### src/rtl/if_prefetch.sv
// Instruction-fetch stage: owns the fetch PC, keeps at most one memory request
// in flight and buffers returned words with their PCs in a FIFO toward ID.
module if_prefetch #(
  parameter int                ADDR_W   = 32,
  parameter int                INST_W   = 32,
  parameter int                DEPTH    = 4,
  parameter logic [ADDR_W-1:0] RESET_PC = '0
) (
  input  logic              clk,
  input  logic              rst,
  input  logic              flush_i,
  input  logic [ADDR_W-1:0] flush_pc_i,
  output logic              mem_req_o,
  output logic [ADDR_W-1:0] mem_addr_o,
  input  logic              mem_gnt_i,
  input  logic              mem_rvalid_i,
  input  logic [INST_W-1:0] mem_rdata_i,
  input  logic              id_ready_i,
  output logic              valid_o,
  output logic [ADDR_W-1:0] pc_o,
  output logic [INST_W-1:0] inst_o,
  output logic              stall_req_o
);

  localparam int PTR_W = $clog2(DEPTH);
  localparam int CNT_W = PTR_W + 1;
  localparam logic [CNT_W-1:0] FULL        = CNT_W'(DEPTH);
  localparam logic [CNT_W-1:0] ALMOST_FULL = CNT_W'(DEPTH - 1);

  localparam logic [1:0] IDLE = 2'd0;
  localparam logic [1:0] WAIT = 2'd1;
  localparam logic [1:0] DROP = 2'd2;

  logic [1:0]        state;
  logic [ADDR_W-1:0] fetch_pc;
  logic [ADDR_W-1:0] req_pc;
  logic [PTR_W-1:0]  rd_ptr;
  logic [PTR_W-1:0]  wr_ptr;
  logic [CNT_W-1:0]  count;
  logic [ADDR_W-1:0] pc_mem   [DEPTH];
  logic [INST_W-1:0] inst_mem [DEPTH];

  logic req;
  logic grant;
  logic push;
  logic pop;
  logic valid;
  logic unused_flush_lsbs;

  // In WAIT a new request only goes out alongside the response, and it must
  // leave room for that response plus its own.
  always_comb begin
    req = 1'b0;
    if (!rst && !flush_i) begin
      if (state == IDLE) begin
        req = (count < FULL);
      end else if (state == WAIT) begin
        req = mem_rvalid_i && (count < ALMOST_FULL);
      end
    end
  end

  assign grant = req && mem_gnt_i;
  assign push  = (state == WAIT) && mem_rvalid_i && !flush_i;
  assign valid = (count != '0) && !flush_i;
  assign pop   = valid && id_ready_i;

  assign unused_flush_lsbs = ^flush_pc_i[1:0];

  always_ff @(posedge clk) begin
    if (rst) begin
      state    <= IDLE;
      fetch_pc <= RESET_PC;
      count    <= '0;
      rd_ptr   <= '0;
      wr_ptr   <= '0;
    end else if (flush_i) begin
      fetch_pc <= {flush_pc_i[ADDR_W-1:2], 2'b00};
      count    <= '0;
      rd_ptr   <= '0;
      wr_ptr   <= '0;
      // A response still owed by memory must be swallowed before refetching.
      case (state)
        WAIT, DROP: state <= mem_rvalid_i ? IDLE : DROP;
        default:    state <= IDLE;
      endcase
    end else begin
      if (grant) fetch_pc <= fetch_pc + ADDR_W'(4);
      if (push)  wr_ptr   <= wr_ptr + PTR_W'(1);
      if (pop)   rd_ptr   <= rd_ptr + PTR_W'(1);
      if (push && !pop) begin
        count <= count + CNT_W'(1);
      end else if (pop && !push) begin
        count <= count - CNT_W'(1);
      end
      case (state)
        IDLE:    if (grant) state <= WAIT;
        WAIT:    if (mem_rvalid_i) state <= grant ? WAIT : IDLE;
        DROP:    if (mem_rvalid_i) state <= IDLE;
        default: state <= IDLE;
      endcase
    end
  end

  always_ff @(posedge clk) begin
    if (grant) req_pc <= fetch_pc;
    if (push) begin
      pc_mem[wr_ptr]   <= req_pc;
      inst_mem[wr_ptr] <= mem_rdata_i;
    end
  end

  always_ff @(posedge clk) begin
    if (!rst) begin
      assert (!(push && (count == FULL)));
    end
  end

  assign mem_req_o   = req;
  assign mem_addr_o  = fetch_pc;
  assign valid_o     = valid;
  assign pc_o        = valid ? pc_mem[rd_ptr]   : '0;
  assign inst_o      = valid ? inst_mem[rd_ptr] : '0;
  assign stall_req_o = !valid;

endmodule

### config.mk
export PLATFORM = asap7
export DESIGN_NAME = if_prefetch
export DESIGN_NICKNAME = d
export VERILOG_FILES = /design/src/rtl/if_prefetch.sv
export SDC_FILE = /design/constraint.sdc
export NUM_CORES = 1
export LEC_CHECK = 0
export ABC_AREA = 1
export BUFFER_PORTS_ARGS = -buffer_cell BUFx4_ASAP7_75t_R
export CORE_ASPECT_RATIO = 0.9
export CORE_MARGIN = 1
export CORE_UTILIZATION = 63
export CORNER = TC
export CTS_CLUSTER_SIZE = 20
export DETAILED_ROUTE_END_ITERATION = 8
export PLACE_DENSITY = 0.9
export REMOVE_ABC_BUFFERS = 1
export SETUP_SLACK_MARGIN = 2.0
export SLEW_MARGIN = 20
export SYNTH_ARGS = -nofsm -noshare
export SYNTH_HDL_FRONTEND = slang
export SYNTH_SLANG_ARGS = --single-unit
### constraint.sdc
# times in ps, capacitances in fF
create_clock -name clk -period 750 [get_ports clk]
set_input_delay 75 -clock clk [delete_from_list [all_inputs] [get_ports clk]]
set_output_delay 75 -clock clk [all_outputs]
set_load 2 [all_outputs]
### asap7_excerpts/config.mk
# Some lines of asap7/config.mk
# A value set with ?= is a default, which the design's own settings replace.
export DONT_USE_CELLS          = *x1p*_ASAP7* *xp*_ASAP7*
export DONT_USE_CELLS          += SDF* ICG*
export MIN_ROUTING_LAYER       ?= M2
export MIN_CLK_ROUTING_LAYER   ?= M4
export MAX_ROUTING_LAYER       ?= M7
### asap7_excerpts/tech.lef
# Some lines of asap7/lef/asap7_tech_1x_201209.lef
LAYER M2
  TYPE ROUTING ;
  DIRECTION HORIZONTAL ;
  WIDTH 0.018 ;
  PITCH 0.045 0.036 ;
END M2
LAYER M3
  TYPE ROUTING ;
  DIRECTION VERTICAL ;
  PITCH 0.036 ;
  WIDTH 0.018 ;
END M3
LAYER M4
  TYPE ROUTING ;
  DIRECTION HORIZONTAL ;
  PITCH 0.048 ;
  WIDTH 0.024 ;
END M4
LAYER M5
  TYPE ROUTING ;
  DIRECTION VERTICAL ;
  PITCH 0.048 ;
  WIDTH 0.024 ;
END M5
LAYER M6
  TYPE ROUTING ;
  DIRECTION HORIZONTAL ;
  PITCH 0.064 ;
  WIDTH 0.032 ;
END M6
LAYER M7
  TYPE ROUTING ;
  DIRECTION VERTICAL ;
  PITCH 0.064 ;
  WIDTH 0.032 ;
  TYPE ROUTING ;
  DIRECTION VERTICAL ;
END M7
# Some lines of asap7/lef/asap7sc7p5t_28_R_1x_220121a.lef
SITE asap7sc7p5t
  CLASS CORE ;
  SIZE 0.054 BY 0.270 ;
END asap7sc7p5t
### asap7_excerpts/setRC.tcl
# Some lines of asap7/setRC.tcl
# Resistance in kohm and capacitance in fF, per um of wire. Final timing uses extracted values instead.
set_layer_rc -layer M2 -resistance 4.62311E-02 -capacitance 1.84542E-01
set_layer_rc -layer M3 -resistance 3.63251E-02 -capacitance 1.53955E-01
set_layer_rc -layer M4 -resistance 2.03083E-02 -capacitance 1.89434E-01
set_layer_rc -layer M5 -resistance 1.93005E-02 -capacitance 1.71593E-01
set_layer_rc -layer M6 -resistance 1.18619E-02 -capacitance 1.76146E-01
set_layer_rc -layer M7 -resistance 1.25311E-02 -capacitance 1.47030E-01
set_wire_rc -signal -resistance 3.23151E-02 -capacitance 1.73323E-01
set_wire_rc -clock -resistance 5.13971E-02 -capacitance 1.44549E-01
### asap7_excerpts/cells.lib
/* An excerpt, not the whole library; the values are those that the flow read. Cells: for some kinds
   of gate, the type with the most total area after synthesis of the first run. It also covers part
   of the worst setup path after layout of the first run. Delay tables are given for some arcs of
   that path, cut to the rows and columns near its slews and loads. Further tables are examples,
   with their first few index points only. All files have the units and conditions of the first.
   Everything else is left out. */
/* asap7/lib/NLDM/asap7sc7p5t_AO_RVT_TT_nldm_211120.lib.gz */
library (asap7sc7p5t_AO_RVT_TT_nldm_211120) {
  delay_model : table_lookup;
  capacitive_load_unit (1,ff);
  leakage_power_unit : "1pW";
  time_unit : "1ps";
  voltage_unit : "1V";
  input_threshold_pct_fall : 50;
  input_threshold_pct_rise : 50;
  nom_temperature : 25;
  nom_voltage : 0.7;
  output_threshold_pct_fall : 50;
  output_threshold_pct_rise : 50;
  slew_lower_threshold_pct_fall : 10;
  slew_lower_threshold_pct_rise : 10;
  slew_upper_threshold_pct_fall : 90;
  slew_upper_threshold_pct_rise : 90;
  operating_conditions (PVT_0P7V_25C) {
    process : 1;
    temperature : 25;
    voltage : 0.7;
  }
  lu_table_template (delay_template_7x7_x1) {
    variable_1 : input_net_transition;
    variable_2 : total_output_net_capacitance;
  }
  cell (AO21x1_ASAP7_75t_R) {
    area : 0.08748;
    leakage_power () {
      value : 121.333;
    }
    pin (Y) {
      direction : output;
      function : "(A1 * A2) + (B)";
      timing () {
        related_pin : "A1";
        timing_sense : positive_unate;
        timing_type : combinational;
        cell_fall (delay_template_7x7_x1) {
          index_1 ("40, 80, 160");
          index_2 ("0.72, 1.44");
          values ( \
            "29.9196, 33.0527", \
            "37.4254, 40.6912", \
            "47.9508, 51.4268" \
          );
        }
      }
    }
    pin (A1) {
      direction : input;
      capacitance : 0.556025;
    }
    pin (A2) {
      direction : input;
      capacitance : 0.57002;
    }
    pin (B) {
      direction : input;
      capacitance : 0.570737;
    }
  }
}
/* asap7/lib/NLDM/asap7sc7p5t_INVBUF_RVT_TT_nldm_220122.lib.gz */
library (asap7sc7p5t_INVBUF_RVT_TT_nldm_211120) {
  lu_table_template (delay_template_7x7_x1) {
    variable_1 : input_net_transition;
    variable_2 : total_output_net_capacitance;
  }
  cell (BUFx2_ASAP7_75t_R) {
    area : 0.0729;
    leakage_power () {
      value : 136.426;
    }
    pin (Y) {
      direction : output;
      function : "A";
    }
    pin (A) {
      direction : input;
      capacitance : 0.534279;
    }
  }
  cell (BUFx6f_ASAP7_75t_R) {
    area : 0.1458;
    pin (Y) {
      direction : output;
      function : "A";
      timing () {
        related_pin : "A";
        timing_sense : positive_unate;
        timing_type : combinational;
        cell_fall (delay_template_7x7_x1) {
          index_1 ("80, 160, 320");
          index_2 ("23.04, 46.08, 92.16");
          values ( \
            "49.1103, 61.9839, 87.2891", \
            "61.3466, 74.2953, 99.6163", \
            "78.3292, 91.6669, 116.761" \
          );
        }
      }
    }
    pin (A) {
      direction : input;
      capacitance : 1.20287;
    }
  }
  cell (INVx3_ASAP7_75t_R) {
    area : 0.0729;
    pin (Y) {
      direction : output;
      function : "!A";
      timing () {
        related_pin : "A";
        timing_sense : negative_unate;
        timing_type : combinational;
        cell_fall (delay_template_7x7_x1) {
          index_1 ("160, 320");
          index_2 ("11.52, 23.04, 46.08");
          values ( \
            "51.2369, 74.2073, 107.778", \
            "68.1924, 99.9926, 145.174" \
          );
        }
      }
    }
    pin (A) {
      direction : input;
      capacitance : 1.76686;
    }
  }
}
/* asap7/lib/NLDM/asap7sc7p5t_SEQ_RVT_TT_nldm_220123.lib */
library (asap7sc7p5t_SEQ_RVT_TT_nldm_220123) {
  lu_table_template (delay_template_7x7) {
    variable_1 : input_net_transition;
    variable_2 : total_output_net_capacitance;
  }
  power_lut_template (passive_power_template_7x1) {
    variable_1 : input_transition_time;
  }
  cell (DFFHQNx1_ASAP7_75t_R) {
    area : 0.2916;
    leakage_power () {
      value : 229.737;
    }
    pin (QN) {
      direction : output;
      function : "IQN";
    }
    pin (CLK) {
      direction : input;
      capacitance : 0.474736;
      internal_power () {
        when : "(!D * !QN)";
        fall_power (passive_power_template_7x1) {
          index_1 ("5, 10, 20");
          values ( \
            "0.573837, 0.570405, 0.564506" \
          );
        }
      }
    }
    pin (D) {
      direction : input;
      capacitance : 0.558822;
    }
    ff (IQN,IQNN) {
      clocked_on : "CLK";
      next_state : "!D";
    }
  }
  cell (DFFHQNx3_ASAP7_75t_R) {
    area : 0.32076;
    pin (QN) {
      direction : output;
      function : "IQN";
      timing () {
        related_pin : "CLK";
        timing_sense : non_unate;
        timing_type : rising_edge;
        cell_rise (delay_template_7x7) {
          index_1 ("5, 10, 20");
          index_2 ("23.04, 46.08, 92.16");
          values ( \
            "102.508, 135.137, 196.865", \
            "104.279, 136.909, 198.635", \
            "107.512, 140.142, 201.869" \
          );
        }
      }
    }
    pin (CLK) {
      direction : input;
      capacitance : 0.475262;
    }
    pin (D) {
      direction : input;
      capacitance : 0.55868;
    }
    ff (IQN,IQNN) {
      clocked_on : "CLK";
      next_state : "!D";
    }
  }
}
/* asap7/lib/NLDM/asap7sc7p5t_SIMPLE_RVT_TT_nldm_211120.lib.gz */
library (asap7sc7p5t_SIMPLE_RVT_TT_nldm_211120) {
  cell (NOR2x1_ASAP7_75t_R) {
    area : 0.08748;
    leakage_power () {
      value : 82.0628;
    }
    pin (Y) {
      direction : output;
      function : "(!A * !B)";
    }
    pin (A) {
      direction : input;
      capacitance : 1.00136;
    }
    pin (B) {
      direction : input;
      capacitance : 1.01718;
    }
  }
}
== Use of the excerpt's cells after synthesis of the first run ==
{| class="wikitable"
|+ Instances and area
! library cell !! count !! area of all instances (um2)
|-
| DFFHQNx1 || 319 || 93.020
|-
| AO21x1 || 416 || 36.392
|-
| NOR2x1 || 293 || 25.632
|-
| BUFx2 || 79 || 5.759
|-
| BUFx6f || 14 || 2.041
|-
| types not in the excerpt (29) || 498 || 51.336
|-
| all cells || 1619 || 214.180
|}

== Worst setup path after layout of the first run, arc by arc ==
Extracted parasitics: loads include the wires, and delays are computed at the effective capacitance, not at the whole load.

* Path type: reg-to-output
* Clock arrival at the launching flip-flop: 94.3 ps

{| class="wikitable"
|+ Arc by arc
! library cell !! pins !! edges !! wire delay to the input (ps) !! slew at the input (ps) !! load capacitance (fF) !! arc delay (ps) !! output arrival (ps)
|-
| DFFHQNx3 || CLK -> QN || rise -> rise || 0.0 || 14.7 || 49.13 || 130.8 || 225.1
|-
| INVx3 || A -> Y || rise -> fall || 21.1 || 187.0 || 43.75 || 104.5 || 350.6
|-
| BUFx6f || A -> Y || fall -> fall || 3.0 || 156.4 || 53.95 || 66.4 || 420.0
|-
| AO21x1 || A1 -> Y || fall -> fall || 22.3 || 102.9 || 0.66 || 40.2 || 482.5
|-
| AO21x1 || B -> Y || fall -> fall || 0.1 || 12.3 || 1.08 || 24.1 || 506.7
|-
| AOI21x1 || A2 -> Y || fall -> rise || 0.1 || 15.3 || 1.39 || 15.6 || 522.4
|-
| BUFx4 || A -> Y || rise -> rise || 0.2 || 44.0 || 2.15 || 35.6 || 558.2
|}

* Arrival: 558.4 ps
* Data required time: 675.0 ps
* Slack: 116.6 ps

==> results of run 1 <==
-- layout make-up --
type,instances,area [um^2],share of cell area
repair buffers,175,18.20,0.07830
well taps,128,3.732,0.01606
multi-input cells,1090,104.5,0.4496
inverters,85,3.864,0.01663
clock inverters,3,0.2624,0.001129
flip-flops and latches,319,93.06,0.4005
clock buffers,59,8.617,0.03708
tie cells,4,0.1750,0.0007529
-- Yosys cell counts, drive strengths merged (2+ instances only) --
cell	count
AO21	526
DFFHQN	319
NOR2	297
BUF	124
AOI21	99
INV	85
NAND2	51
AOI22	26
OAI21	23
AND2	13
AND3	13
XOR2	10
NAND3	8
OA21	6
OR3	6
OR2	5
NOR3	2
-- through the flow --
step	utilization	setup slack [ps]	TNS, ps	total power [W]
finish	0.6937	116.6	0	0.001161
global route	0.6937	102.3	0	0.001190
CTS	0.6937	129.3	0	0.001164
detailed placement	0.6672	232.0	0	0.0007899
global placement	0.6672	228.2	0	0.0007871
floorplan	-	-266.3	-16509	0.0007560
-- kinds of logic after synthesis --
kind of cell,share of synthesized area
AO/OA/AOI/OAI,0.3099
XOR/XNOR,0.008237
adder cells (fa/ha/maj),0.0009530
buffers and inverters,0.07767
flip-flops,0.4343
other,0.0002042
AND/OR/NAND/NOR,0.1688
-- cell usage in the layout (no fill, tap or decap), types with 2 or more instances in the layout --
cell        n
AO21x2    110
NAND2x1    48
OR3x1       6
NOR2x1    293
INVx1      80
BUFx10      5
BUFx3       6
OR2x2       5
BUFx6f      5
TIELOx1     4
NAND2x2     3
XOR2x2     10
OA21x2      6
BUFx8      34
DFFHQNx1  317
AO21x1    416
AOI22x1    26
AND2x2     13
INVx4       2
BUFx2      10
BUFx4     167
AOI21x1    99
NAND3x1     8
AND3x1     12
NOR2x2      4
INVx3       3
OAI21x1    23
INVx2       2
BUFx4f      7
-- power by group through the flow --
stage	combinational, W	sequential, W	clock (W)
3_5_place_dp	0.000175	0.000615	0
2_1_floorplan	0.000144	0.000612	0
4_1_cts	0.000176	0.000600	0.000388
3_3_place_gp	0.000173	0.000615	0
6_report	0.000176	0.000600	0.000386
5_1_grt	0.000184	0.000602	0.000405
-- sequential cells by signal, summed over array words and instances (netlist names), named ones only --
signal	count
inst_mem	128
wr_ptr	2
mem_addr_o	30
pc_mem	120
req_pc	30
state	2
count	3
rd_ptr	2
-- path summary, 6_finish.rpt --
check                           slack, ps              end
worst max-delay path                  117         pc_o[17]
worst min-delay path                    8    mem_addr_o[5]
worst max register to register        318  inst_mem[3][25]
worst min register to register         52       req_pc[26]
-- metal layers --
layer  vias to the layer above  wire length [um]
M4                         135               491
M2                        7588              1504
M7                           -                 0
M6                           0                 0
M3                         885              1942
M1                        5589                 -
M5                           0               119
-- worst register-to-register path: stages (launching register included) --
cell      delay [ps]
DFFHQNx1          67
AND2x2            29
AND3x4            30
INVx4             13
OR2x2             35
NOR2x2            77
BUFx10           111
NOR2x1            34
AO21x2            28
==> impl_metrics.py, run 1 <==
metrics = {
    "worst_hold_path": {
        "worstHoldStart": "flush_pc_i[5]",
        "holdPathStages": 3,
        "min-delay-path-class": "in2reg",
    },
    "detailed_routing": {
        "firstDrtPassIters": 4,
        "ant_nets": 0,
        "vias": 14200,
        "drt_iter0_markers": 348,
        "routed_wl_um": 4057,
        "wl_per_cell_um": 2.178,
        "viasPerCell": 7.621,
        "drc_errors": 0,
    },
    "setup_path": {
        "cp_common_cell": "AO21x1",
        "critPathRequiredTime_ps": 675,
        "worstReg2RegStart": "state[1]",
        "max_stage_delay_ps": 131,
        "crit_arrival_ps": 558,
        "reg2regPathDepth": 8,
        "path_buf_inv": 3,
        "crit_family": "buffers and inverters",
        "endpoint_kind": "output port",
        "crit_type": "reg2out",
        "path_max_fanout": 70,
        "worst-path-stages": 6,
        "cp_slowest_cell": "DFFHQNx3",
        "cp-start-kind": "register",
        "critical_path.cell_chain": "INVx3 -> BUFx6f -> AO21x1 -> AO21x1 -> AOI21x1 -> BUFx4",
    },
    "logic_synthesis": {
        "synthesis.area_um2": 214.2,
        "synth_top_area_share": 0.4343,
        "ys_ff_latch": 319,
        "synth_top_cell_by_area": "DFFHQNx1",
        "ys_top_cells_by_area": "DFFHQNx1 43%, AO21x1 17%, NOR2x1 12%, AOI21x1 5.4%, AO21x2 5.2%",
        "synth.distinct_cells": 34,
        "async_flop_share": 0,
        "synth-main-ff-cell": "DFFHQNx1",
        "yosysSeqAreaShare": 0.4343,
        "ys_warn_count": 1,
        "syn_avg_cell_area_um2": 0.1323,
        "netlist_instances": 1619,
    },
    "run_status": {
        "violations": "slew limit",
        "status": "complete, but fails checks",
    },
    "grt": {
        "grt_pass1_vias": 13420,
        "grtUsagem4": 0.02728,
        "grtUsageTotal": 0.1164,
        "grt_pass1_wl_um": 6495,
        "grtUsagem3": 0.2344,
        "grt_max_degree": 95,
        "busiest_layer": "M2",
        "grtUsagem2": 0.2812,
        "gr-total-overflow": 0,
    },
    "placed_design": {
        "dp.cells": 1801,
        "io_buffer_count": 162,
        "place_congestion": 0.5253,
        "dpl_cell_area_um2": 223.5,
        "hpwl_um": 2489,
    },
    "final_layout": {
        "design_area_um2": 232.4,
        "drive_gt1_frac": 0.2300,
        "n_antenna_cell": 0,
        "fill_cells": 1651,
        "nets": 1784,
        "fin_cells": 1863,
        "area_growth_pct": 8.503,
    },
    "die": {
        "start_util": 0.6394,
        "dieArea_um2": 417.8,
        "die_w_um": 21.44,
        "top_level_ports": 169,
        "num_rows": 64,
        "floorplan.core_area_um2": 335.0,
        "die_h_um": 19.49,
    },
    "timing": {
        "setup_viol": 0,
        "timing.hold.ws_ps": 7.728,
        "period_share": 0.8445,
        "finalHoldViolCount": 0,
        "fmax_ghz": 1.579,
        "finClkSkew_ps": 8.167,
        "rsz0062_at_grt": "false",
        "fin_crit_ps": 633.4,
        "slew_viol_final": 44,
        "relSlewSlack": -0.06072,
        "tightest_slew_ps": 339.4,
    },
    "clock_tree": {
        "cts_tree": "built",
        "cts_setup_buffers": 0,
        "ctsRootBufferMaster": "BUFx4",
        "clockBufferDepth": 3,
        "ctsHoldBuffers": 0,
        "cts_resized": 0,
        "cts_buffers": 38,
        "clkLatencyLatePin_ps": 96,
        "cts_sinks": 319,
        "h-tree-depth": 2,
        "path_clk_slew_ps": 16,
    },
    "power": {
        "p_sw_frac": 0.2400,
        "static-leakage-power_nw": 220.2,
        "clockPowerShare": 0.332,
        "switchingPower_w": 0.0002787,
        "power_frac_seq": 0.516,
        "p_int_w": 0.0008825,
        "power_frac_comb": 0.151,
        "max-vdd-ir-drop_mv": 1.510,
        "pwr_density_cell_nw_per_um2": 4998,
    },
    "flow_run": {
        "max_cap_violations": 0,
    },
}
No activity file was read; power rests on OpenSTA's default activity.
==> run 2, diff against run 1 <==
--- a/config.mk
+++ b/config.mk
@@ -9,11 +9,11 @@
 export BUFFER_PORTS_ARGS = -buffer_cell BUFx4_ASAP7_75t_R
 export CORE_ASPECT_RATIO = 0.9
 export CORE_MARGIN = 1
-export CORE_UTILIZATION = 63
+export CORE_UTILIZATION = 60
 export CORNER = TC
 export CTS_CLUSTER_SIZE = 20
 export DETAILED_ROUTE_END_ITERATION = 8
-export PLACE_DENSITY = 0.9
+export PLACE_DENSITY = 0.87
 export REMOVE_ABC_BUFFERS = 1
 export SETUP_SLACK_MARGIN = 2.0
 export SLEW_MARGIN = 20
==> constraint.sdc (replaced) <==
# times in ps, capacitances in fF
create_clock -name clk -period 600 [get_ports clk]
set_input_delay 60 -clock clk [delete_from_list [all_inputs] [get_ports clk]]
set_output_delay 60 -clock clk [all_outputs]
set_load 2 [all_outputs]
==> run 2 against run 1 <==
Count of clock-buffer cells in the layout increased by 8; wire length increased by 1.1%; first-iteration DRC count decreased by 12%; final area increased by 2.7%; critical path type unchanged; worst hold slack improved by 1.8 ps; sequential share of layout area decreased by 1.0 points; via count increased by 1.5%; register-to-register slack got worse by 110 ps; critical endpoint is now pc_o[6]; worst setup slack improved by 9.4 ps; sequential power increased by 25%; the flow now finishes without violations.
==> impl_metrics.py, run 2 (synthesis results as in run 1) <==
metrics = {
    "clock_tree": {
        "path_clk_slew_ps": 16,
        "ctsHoldBuffers": 59,
        "clockBufferDepth": 3,
        "cts_setup_buffers": 0,
        "h-tree-depth": 2,
        "ctsRootBufferMaster": "BUFx4",
        "clkLatencyLatePin_ps": 96,
        "cts_buffers": 38,
        "cts_resized": 0,
        "cts_sinks": 319,
        "cts_tree": "built",
    },
    "timing": {
        "slew_viol_final": 0,
        "fmax_ghz": 2.110,
        "tightest_slew_ps": 247.4,
        "timing.hold.ws_ps": 9.506,
        "finClkSkew_ps": 7.571,
        "rsz0062_at_grt": "false",
        "finalHoldViolCount": 0,
        "setup_viol": 0,
        "period_share": 0.7900,
        "fin_crit_ps": 474.0,
        "relSlewSlack": 0.2269,
    },
    "grt": {
        "grt_pass1_vias": 13570,
        "grt_pass1_wl_um": 6573,
        "grt_max_degree": 125,
        "gr-total-overflow": 0,
        "grtUsageTotal": 0.1130,
    },
    "setup_path": {
        "r2r_slack_ps": 205,
        "worstReg2RegStart": "count[1]",
        "crit_start": "count[1]",
        "path_max_fanout": 15,
        "cp-start-kind": "register",
        "r2r-end": "count[2]",
        "setup.worst_path.end": "pc_o[6]",
        "critPathRequiredTime_ps": 540,
        "reg2regPathDepth": 10,
        "crit_arrival_ps": 414,
        "endpoint_kind": "output port",
        "crit_type": "reg2out",
    },
    "final_layout": {
        "nets": 1849,
        "n_antenna_cell": 0,
        "area_growth_pct": 11.42,
        "final_cell_mix": "416 x AO21x1, 317 x DFFHQNx1, 293 x NOR2x1, 167 x BUFx4, 110 x AO21x2",
        "largest_reg_flops": 128,
        "drive_gt1_frac": 0.2607,
        "reg_top3": "inst_mem (128), pc_mem (120)",
        "final_common_cell": "AO21x1",
        "fin_util": 0.6739,
        "top_register": "inst_mem",
    },
    "power": {
        "pwr_density_cell_nw_per_um2": 6236,
        "max-vdd-ir-drop_mv": 1.931,
        "static-leakage-power_nw": 228.1,
        "totalPowerFinal_w": 0.001488,
    },
    "detailed_routing": {
        "wl_per_cell_um": 2.114,
        "ant_nets": 0,
        "viasPerCell": 7.429,
        "wl_m2_um": 1579,
        "m3_length_um": 1931,
        "vias": 14400,
        "routed_wl_um": 4100,
        "firstDrtPassIters": 4,
        "drt_iter0_markers": 306,
        "drc_errors": 0,
        "m4WireLength_um": 481,
    },
    "die": {
        "die_w_um": 21.92,
        "start_util": 0.6048,
        "dieArea_um2": 436.6,
        "die_h_um": 19.92,
        "num_rows": 66,
        "floorplan.core_area_um2": 354.1,
        "top_level_ports": 169,
    },
    "placed_design": {
        "hpwl_um": 2550,
        "place_congestion": 0.5372,
        "io_buffer_count": 162,
    },
    "run_status": {
        "status": "complete, no violations",
    },
    "worst_hold_path": {
        "holdPathStages": 5,
        "min-delay-path-class": "in2reg",
    },
    "flow_run": {
        "max_cap_violations": 0,
    },
}
## run 2: power by group
| group | internal (W) | total, W | switching [W] |
|---|---|---|---|
| Combinational | 0.000128 | 0.000226 | 0.0000986 |
| Sequential | 0.000714 | 0.000749 | 0.0000356 |
| Clock | 0.000291 | 0.000512 | 0.000222 |
| Total | 0.00113 | 0.00149 | 0.000356 |
## run 2: final cells by class
type / instances / area (um^2)
tap: 132 / 3.849
sequential: 319 / 93.06
inverter: 85 / 3.864
multi-input combinational: 1090 / 104.5
timing repair buffer: 240 / 23.52
clock buffer: 67 / 9.550
clock inverter: 2 / 0.1458
tie: 4 / 0.1750
fill: 1693 / 115.5
## run 2: through the flow
stage	std cells	TNS (ps)	setup slack (ps)	instance area (um^2)
after floorplan	1498	-29603	-401.3	201.5
after global placement	1809	0	154.8	224.1
after detailed placement	1811	0	148.5	224.6
after CTS	1939	0	121.9	238.6
after global routing	1939	0	105.6	238.6
final	1939	0	126.0	238.6
## run 2: worst min-delay path by stage
stage / from / endpoint
global placement: req_pc[26] / req_pc[26]
detailed placement: req_pc[24] / req_pc[24]
finish: flush_pc_i[31] / mem_addr_o[31]
CTS: flush_pc_i[31] / mem_addr_o[31]
floorplan: req_pc[2] / req_pc[2]
global route: mem_rdata_i[15] / inst_mem[2][15]
## run 2: metal layers
metal / GRT usage / part of all wire / up-vias
M7: 0 / 0 / -
M6: 0 / 0 / 0
M5: 0.01996 / 0.026 / 0
M4: 0.02745 / 0.12 / 135
M3: 0.2262 / 0.47 / 864
M2: 0.2756 / 0.39 / 7679
M1: - / - / 5726
## run 2: worst max-delay path: stages, from the launching register on
cell	delay, ps
DFFHQNx1	72
AND2x2	31
NAND2x1	9
NAND2x1	77
BUFx3	67
AOI21x1	20
BUFx4	32
==> run 3, diff against run 2 <==
--- a/config.mk
+++ b/config.mk
@@ -9,11 +9,11 @@
 export BUFFER_PORTS_ARGS = -buffer_cell BUFx4_ASAP7_75t_R
 export CORE_ASPECT_RATIO = 0.9
 export CORE_MARGIN = 1
-export CORE_UTILIZATION = 60
+export CORE_UTILIZATION = 54
 export CORNER = TC
 export CTS_CLUSTER_SIZE = 20
 export DETAILED_ROUTE_END_ITERATION = 8
-export PLACE_DENSITY = 0.87
+export PLACE_DENSITY = 0.83
 export REMOVE_ABC_BUFFERS = 1
 export SETUP_SLACK_MARGIN = 2.0
 export SLEW_MARGIN = 20
==> constraint.sdc (replaced) <==
# times in ps, capacitances in fF
create_clock -name clk -period 390 [get_ports clk]
set_input_delay 39 -clock clk [delete_from_list [all_inputs] [get_ports clk]]
set_output_delay 39 -clock clk [all_outputs]
set_load 2 [all_outputs]
==> run 3 against run 2 <==
Total power up 53%; largest power group unchanged; the flow now finishes with violations (setup timing); count of clock-buffer cells in the layout is 4 lower; via count rose by 4.0%; clock skew is 1.4 ps higher; highest routed layer unchanged; largest cell class unchanged; combinational power increased by 61%.
==> impl_metrics.py, run 3 (synthesis results as in run 1) <==
metrics = {
    "run_status": {
        "status": "complete, but fails checks",
        "violations": "setup timing",
    },
    "timing": {
        "finClkSkew_ps": 8.991,
        "tightest_slew_ps": 270.5,
        "setup_slack_ps": -26.62,
        "slew_viol_final": 0,
        "fin_crit_ps": 416.6,
        "period_share": 1.068,
        "rsz0062_at_grt": "true",
        "relSlewSlack": 0.1546,
        "setup_viol": 23,
        "finalHoldViolCount": 0,
        "fmax_ghz": 2.400,
    },
    "final_layout": {
        "reg_top3": "inst_mem (128), pc_mem (120)",
        "final_common_cell": "AO21x1",
        "final_cell_mix": "416 x AO21x1, 317 x DFFHQNx1, 293 x NOR2x1, 147 x BUFx4, 146 x BUFx2",
        "n_antenna_cell": 0,
        "drive_gt1_frac": 0.2959,
        "nets": 1942,
        "area_growth_pct": 15.37,
        "fin_cells": 2034,
        "top_register": "inst_mem",
        "fill_cells": 1841,
        "largest_reg_flops": 128,
    },
    "power": {
        "pwr_density_cell_nw_per_um2": 9237,
        "power_frac_comb": 0.159,
        "static-leakage-power_nw": 241.4,
        "p_sw_frac": 0.2401,
        "clockPowerShare": 0.336,
        "switchingPower_w": 0.0005480,
        "p_int_w": 0.001734,
        "max-vdd-ir-drop_mv": 3.748,
        "power_frac_seq": 0.505,
        "totalPowerFinal_w": 0.002283,
    },
    "detailed_routing": {
        "wl_per_cell_um": 2.187,
        "drc_errors": 0,
        "firstDrtPassIters": 4,
        "routed_wl_um": 4449,
        "ant_nets": 0,
        "drt_iter0_markers": 263,
        "viasPerCell": 7.361,
        "vias": 14970,
    },
    "die": {
        "dieArea_um2": 480.4,
        "floorplan.core_area_um2": 390.3,
        "num_rows": 69,
        "start_util": 0.5487,
        "die_h_um": 20.89,
        "die_w_um": 22.99,
        "top_level_ports": 169,
    },
    "placed_design": {
        "place_congestion": 0.5474,
        "io_buffer_count": 162,
        "hpwl_um": 2603,
        "dp.cells": 1826,
        "post-place-ws_ps": 66.85,
    },
    "setup_path": {
        "endpoint_kind": "output port",
        "path_buf_inv": 2,
        "crit_family": "simple AND/OR/NAND/NOR gates",
        "path_max_fanout": 48,
        "cp_slowest_cell": "DFFHQNx1",
        "max_stage_delay_ps": 55,
        "crit_type": "reg2out",
        "critical_path.cell_chain": "AND2x2 -> NAND2x1 -> NAND2x2 -> BUFx16f -> AOI21x1 -> BUFx4f",
        "cp-start-kind": "register",
        "critPathRequiredTime_ps": 351,
        "crit_arrival_ps": 378,
    },
    "clock_tree": {
        "clockBufferDepth": 3,
        "clkLatencyLatePin_ps": 98,
        "h-tree-depth": 2,
        "cts_tree": "built",
        "path_clk_slew_ps": 17,
        "ctsRootBufferMaster": "BUFx4",
        "cts_buffers": 38,
        "cts_sinks": 319,
    },
    "grt": {
        "grt_max_degree": 125,
        "grt_pass1_wl_um": 6852,
        "gr-total-overflow": 0,
        "grt_pass1_vias": 14040,
        "grtUsageTotal": 0.1066,
    },
    "worst_hold_path": {
        "min-delay-path-class": "in2reg",
    },
    "flow_run": {
        "max_cap_violations": 0,
    },
}
-- run 3: tightest hold or removal path: stages --
cell	delay, ps
BUFx2	15
BUFx4	24
NAND2x1	11
OAI21x1	8
AOI21x1	9
AOI21x1	9
-- run 3: metrics by stage --
stage | hold WS, ps | util | area [um^2] | setup TNS, ps
after floorplan | 33.71 | - | 201.5 | -76813
after global placement | 52.14 | 0.5773 | 225.3 | 0
after detailed placement | 52.32 | 0.5773 | 225.3 | 0
after CTS | 0.6106 | 0.6260 | 244.4 | 0
after global routing | 0.1367 | 0.6330 | 247.1 | -676.8
final | 4.281 | 0.6330 | 247.1 | -445.2
-- run 3: timing repair --
item | CTS | global route
hold buffers | 127 | 7
pin swaps | 6 | 27
endpoints found under the hold margin | 166 | 7
gates resized for setup | 8 | 36
cloned | 0 | 5
endpoints found under the setup margin | 48 | 56
setup buffers | 2 | 2
-- run 3: worst paths after layout --
kind,slack [ps],cells past startpoint,startpoint,end
worst min-delay path,4,6,flush_pc_i[27],mem_addr_o[27]
worst max register to register,33,6,state[1],inst_mem[0][19]
worst min register to register,52,1,req_pc[24],req_pc[24]
worst max-delay path,-27,6,count[0],inst_o[2]
-- run 3: layout make-up --
| cell class | count | area, um^2 | area share |
|---|---|---|---|
| inverters | 85 | 3.878 | 0.01570 |
| multi-input cells | 1090 | 104.5 | 0.4231 |
| well taps | 138 | 4.024 | 0.01629 |
| clock inverters | 2 | 0.1750 | 0.0007080 |
| flip-flops and latches | 319 | 93.06 | 0.3766 |
| tie cells | 4 | 0.1750 | 0.0007080 |
| clock buffers | 63 | 9.083 | 0.03676 |
| repair buffers | 333 | 32.16 | 0.1302 |
-- run 3: power groups by stage --
stage	Clock [W]	Combinational, W	Sequential [W]
6_report	0.000767	0.000363	0.00115
3_5_place_dp	0	0.000337	0.00118
4_1_cts	0.000772	0.000361	0.00115
2_1_floorplan	0	0.000276	0.00118
5_1_grt	0.000803	0.000381	0.00116
3_3_place_gp	0	0.000334	0.00118
-- run 3: routing by layer --
metal / vias up / global-route usage / wire length [um]
M1: 5908 / - / -
M2: 7986 / 0.2504 / 1681
M3: 937 / 0.2184 / 2150
M4: 142 / 0.02858 / 502
M5: 0 / 0.01973 / 114
M6: 0 / 0 / 0
M7: - / 0 / 0
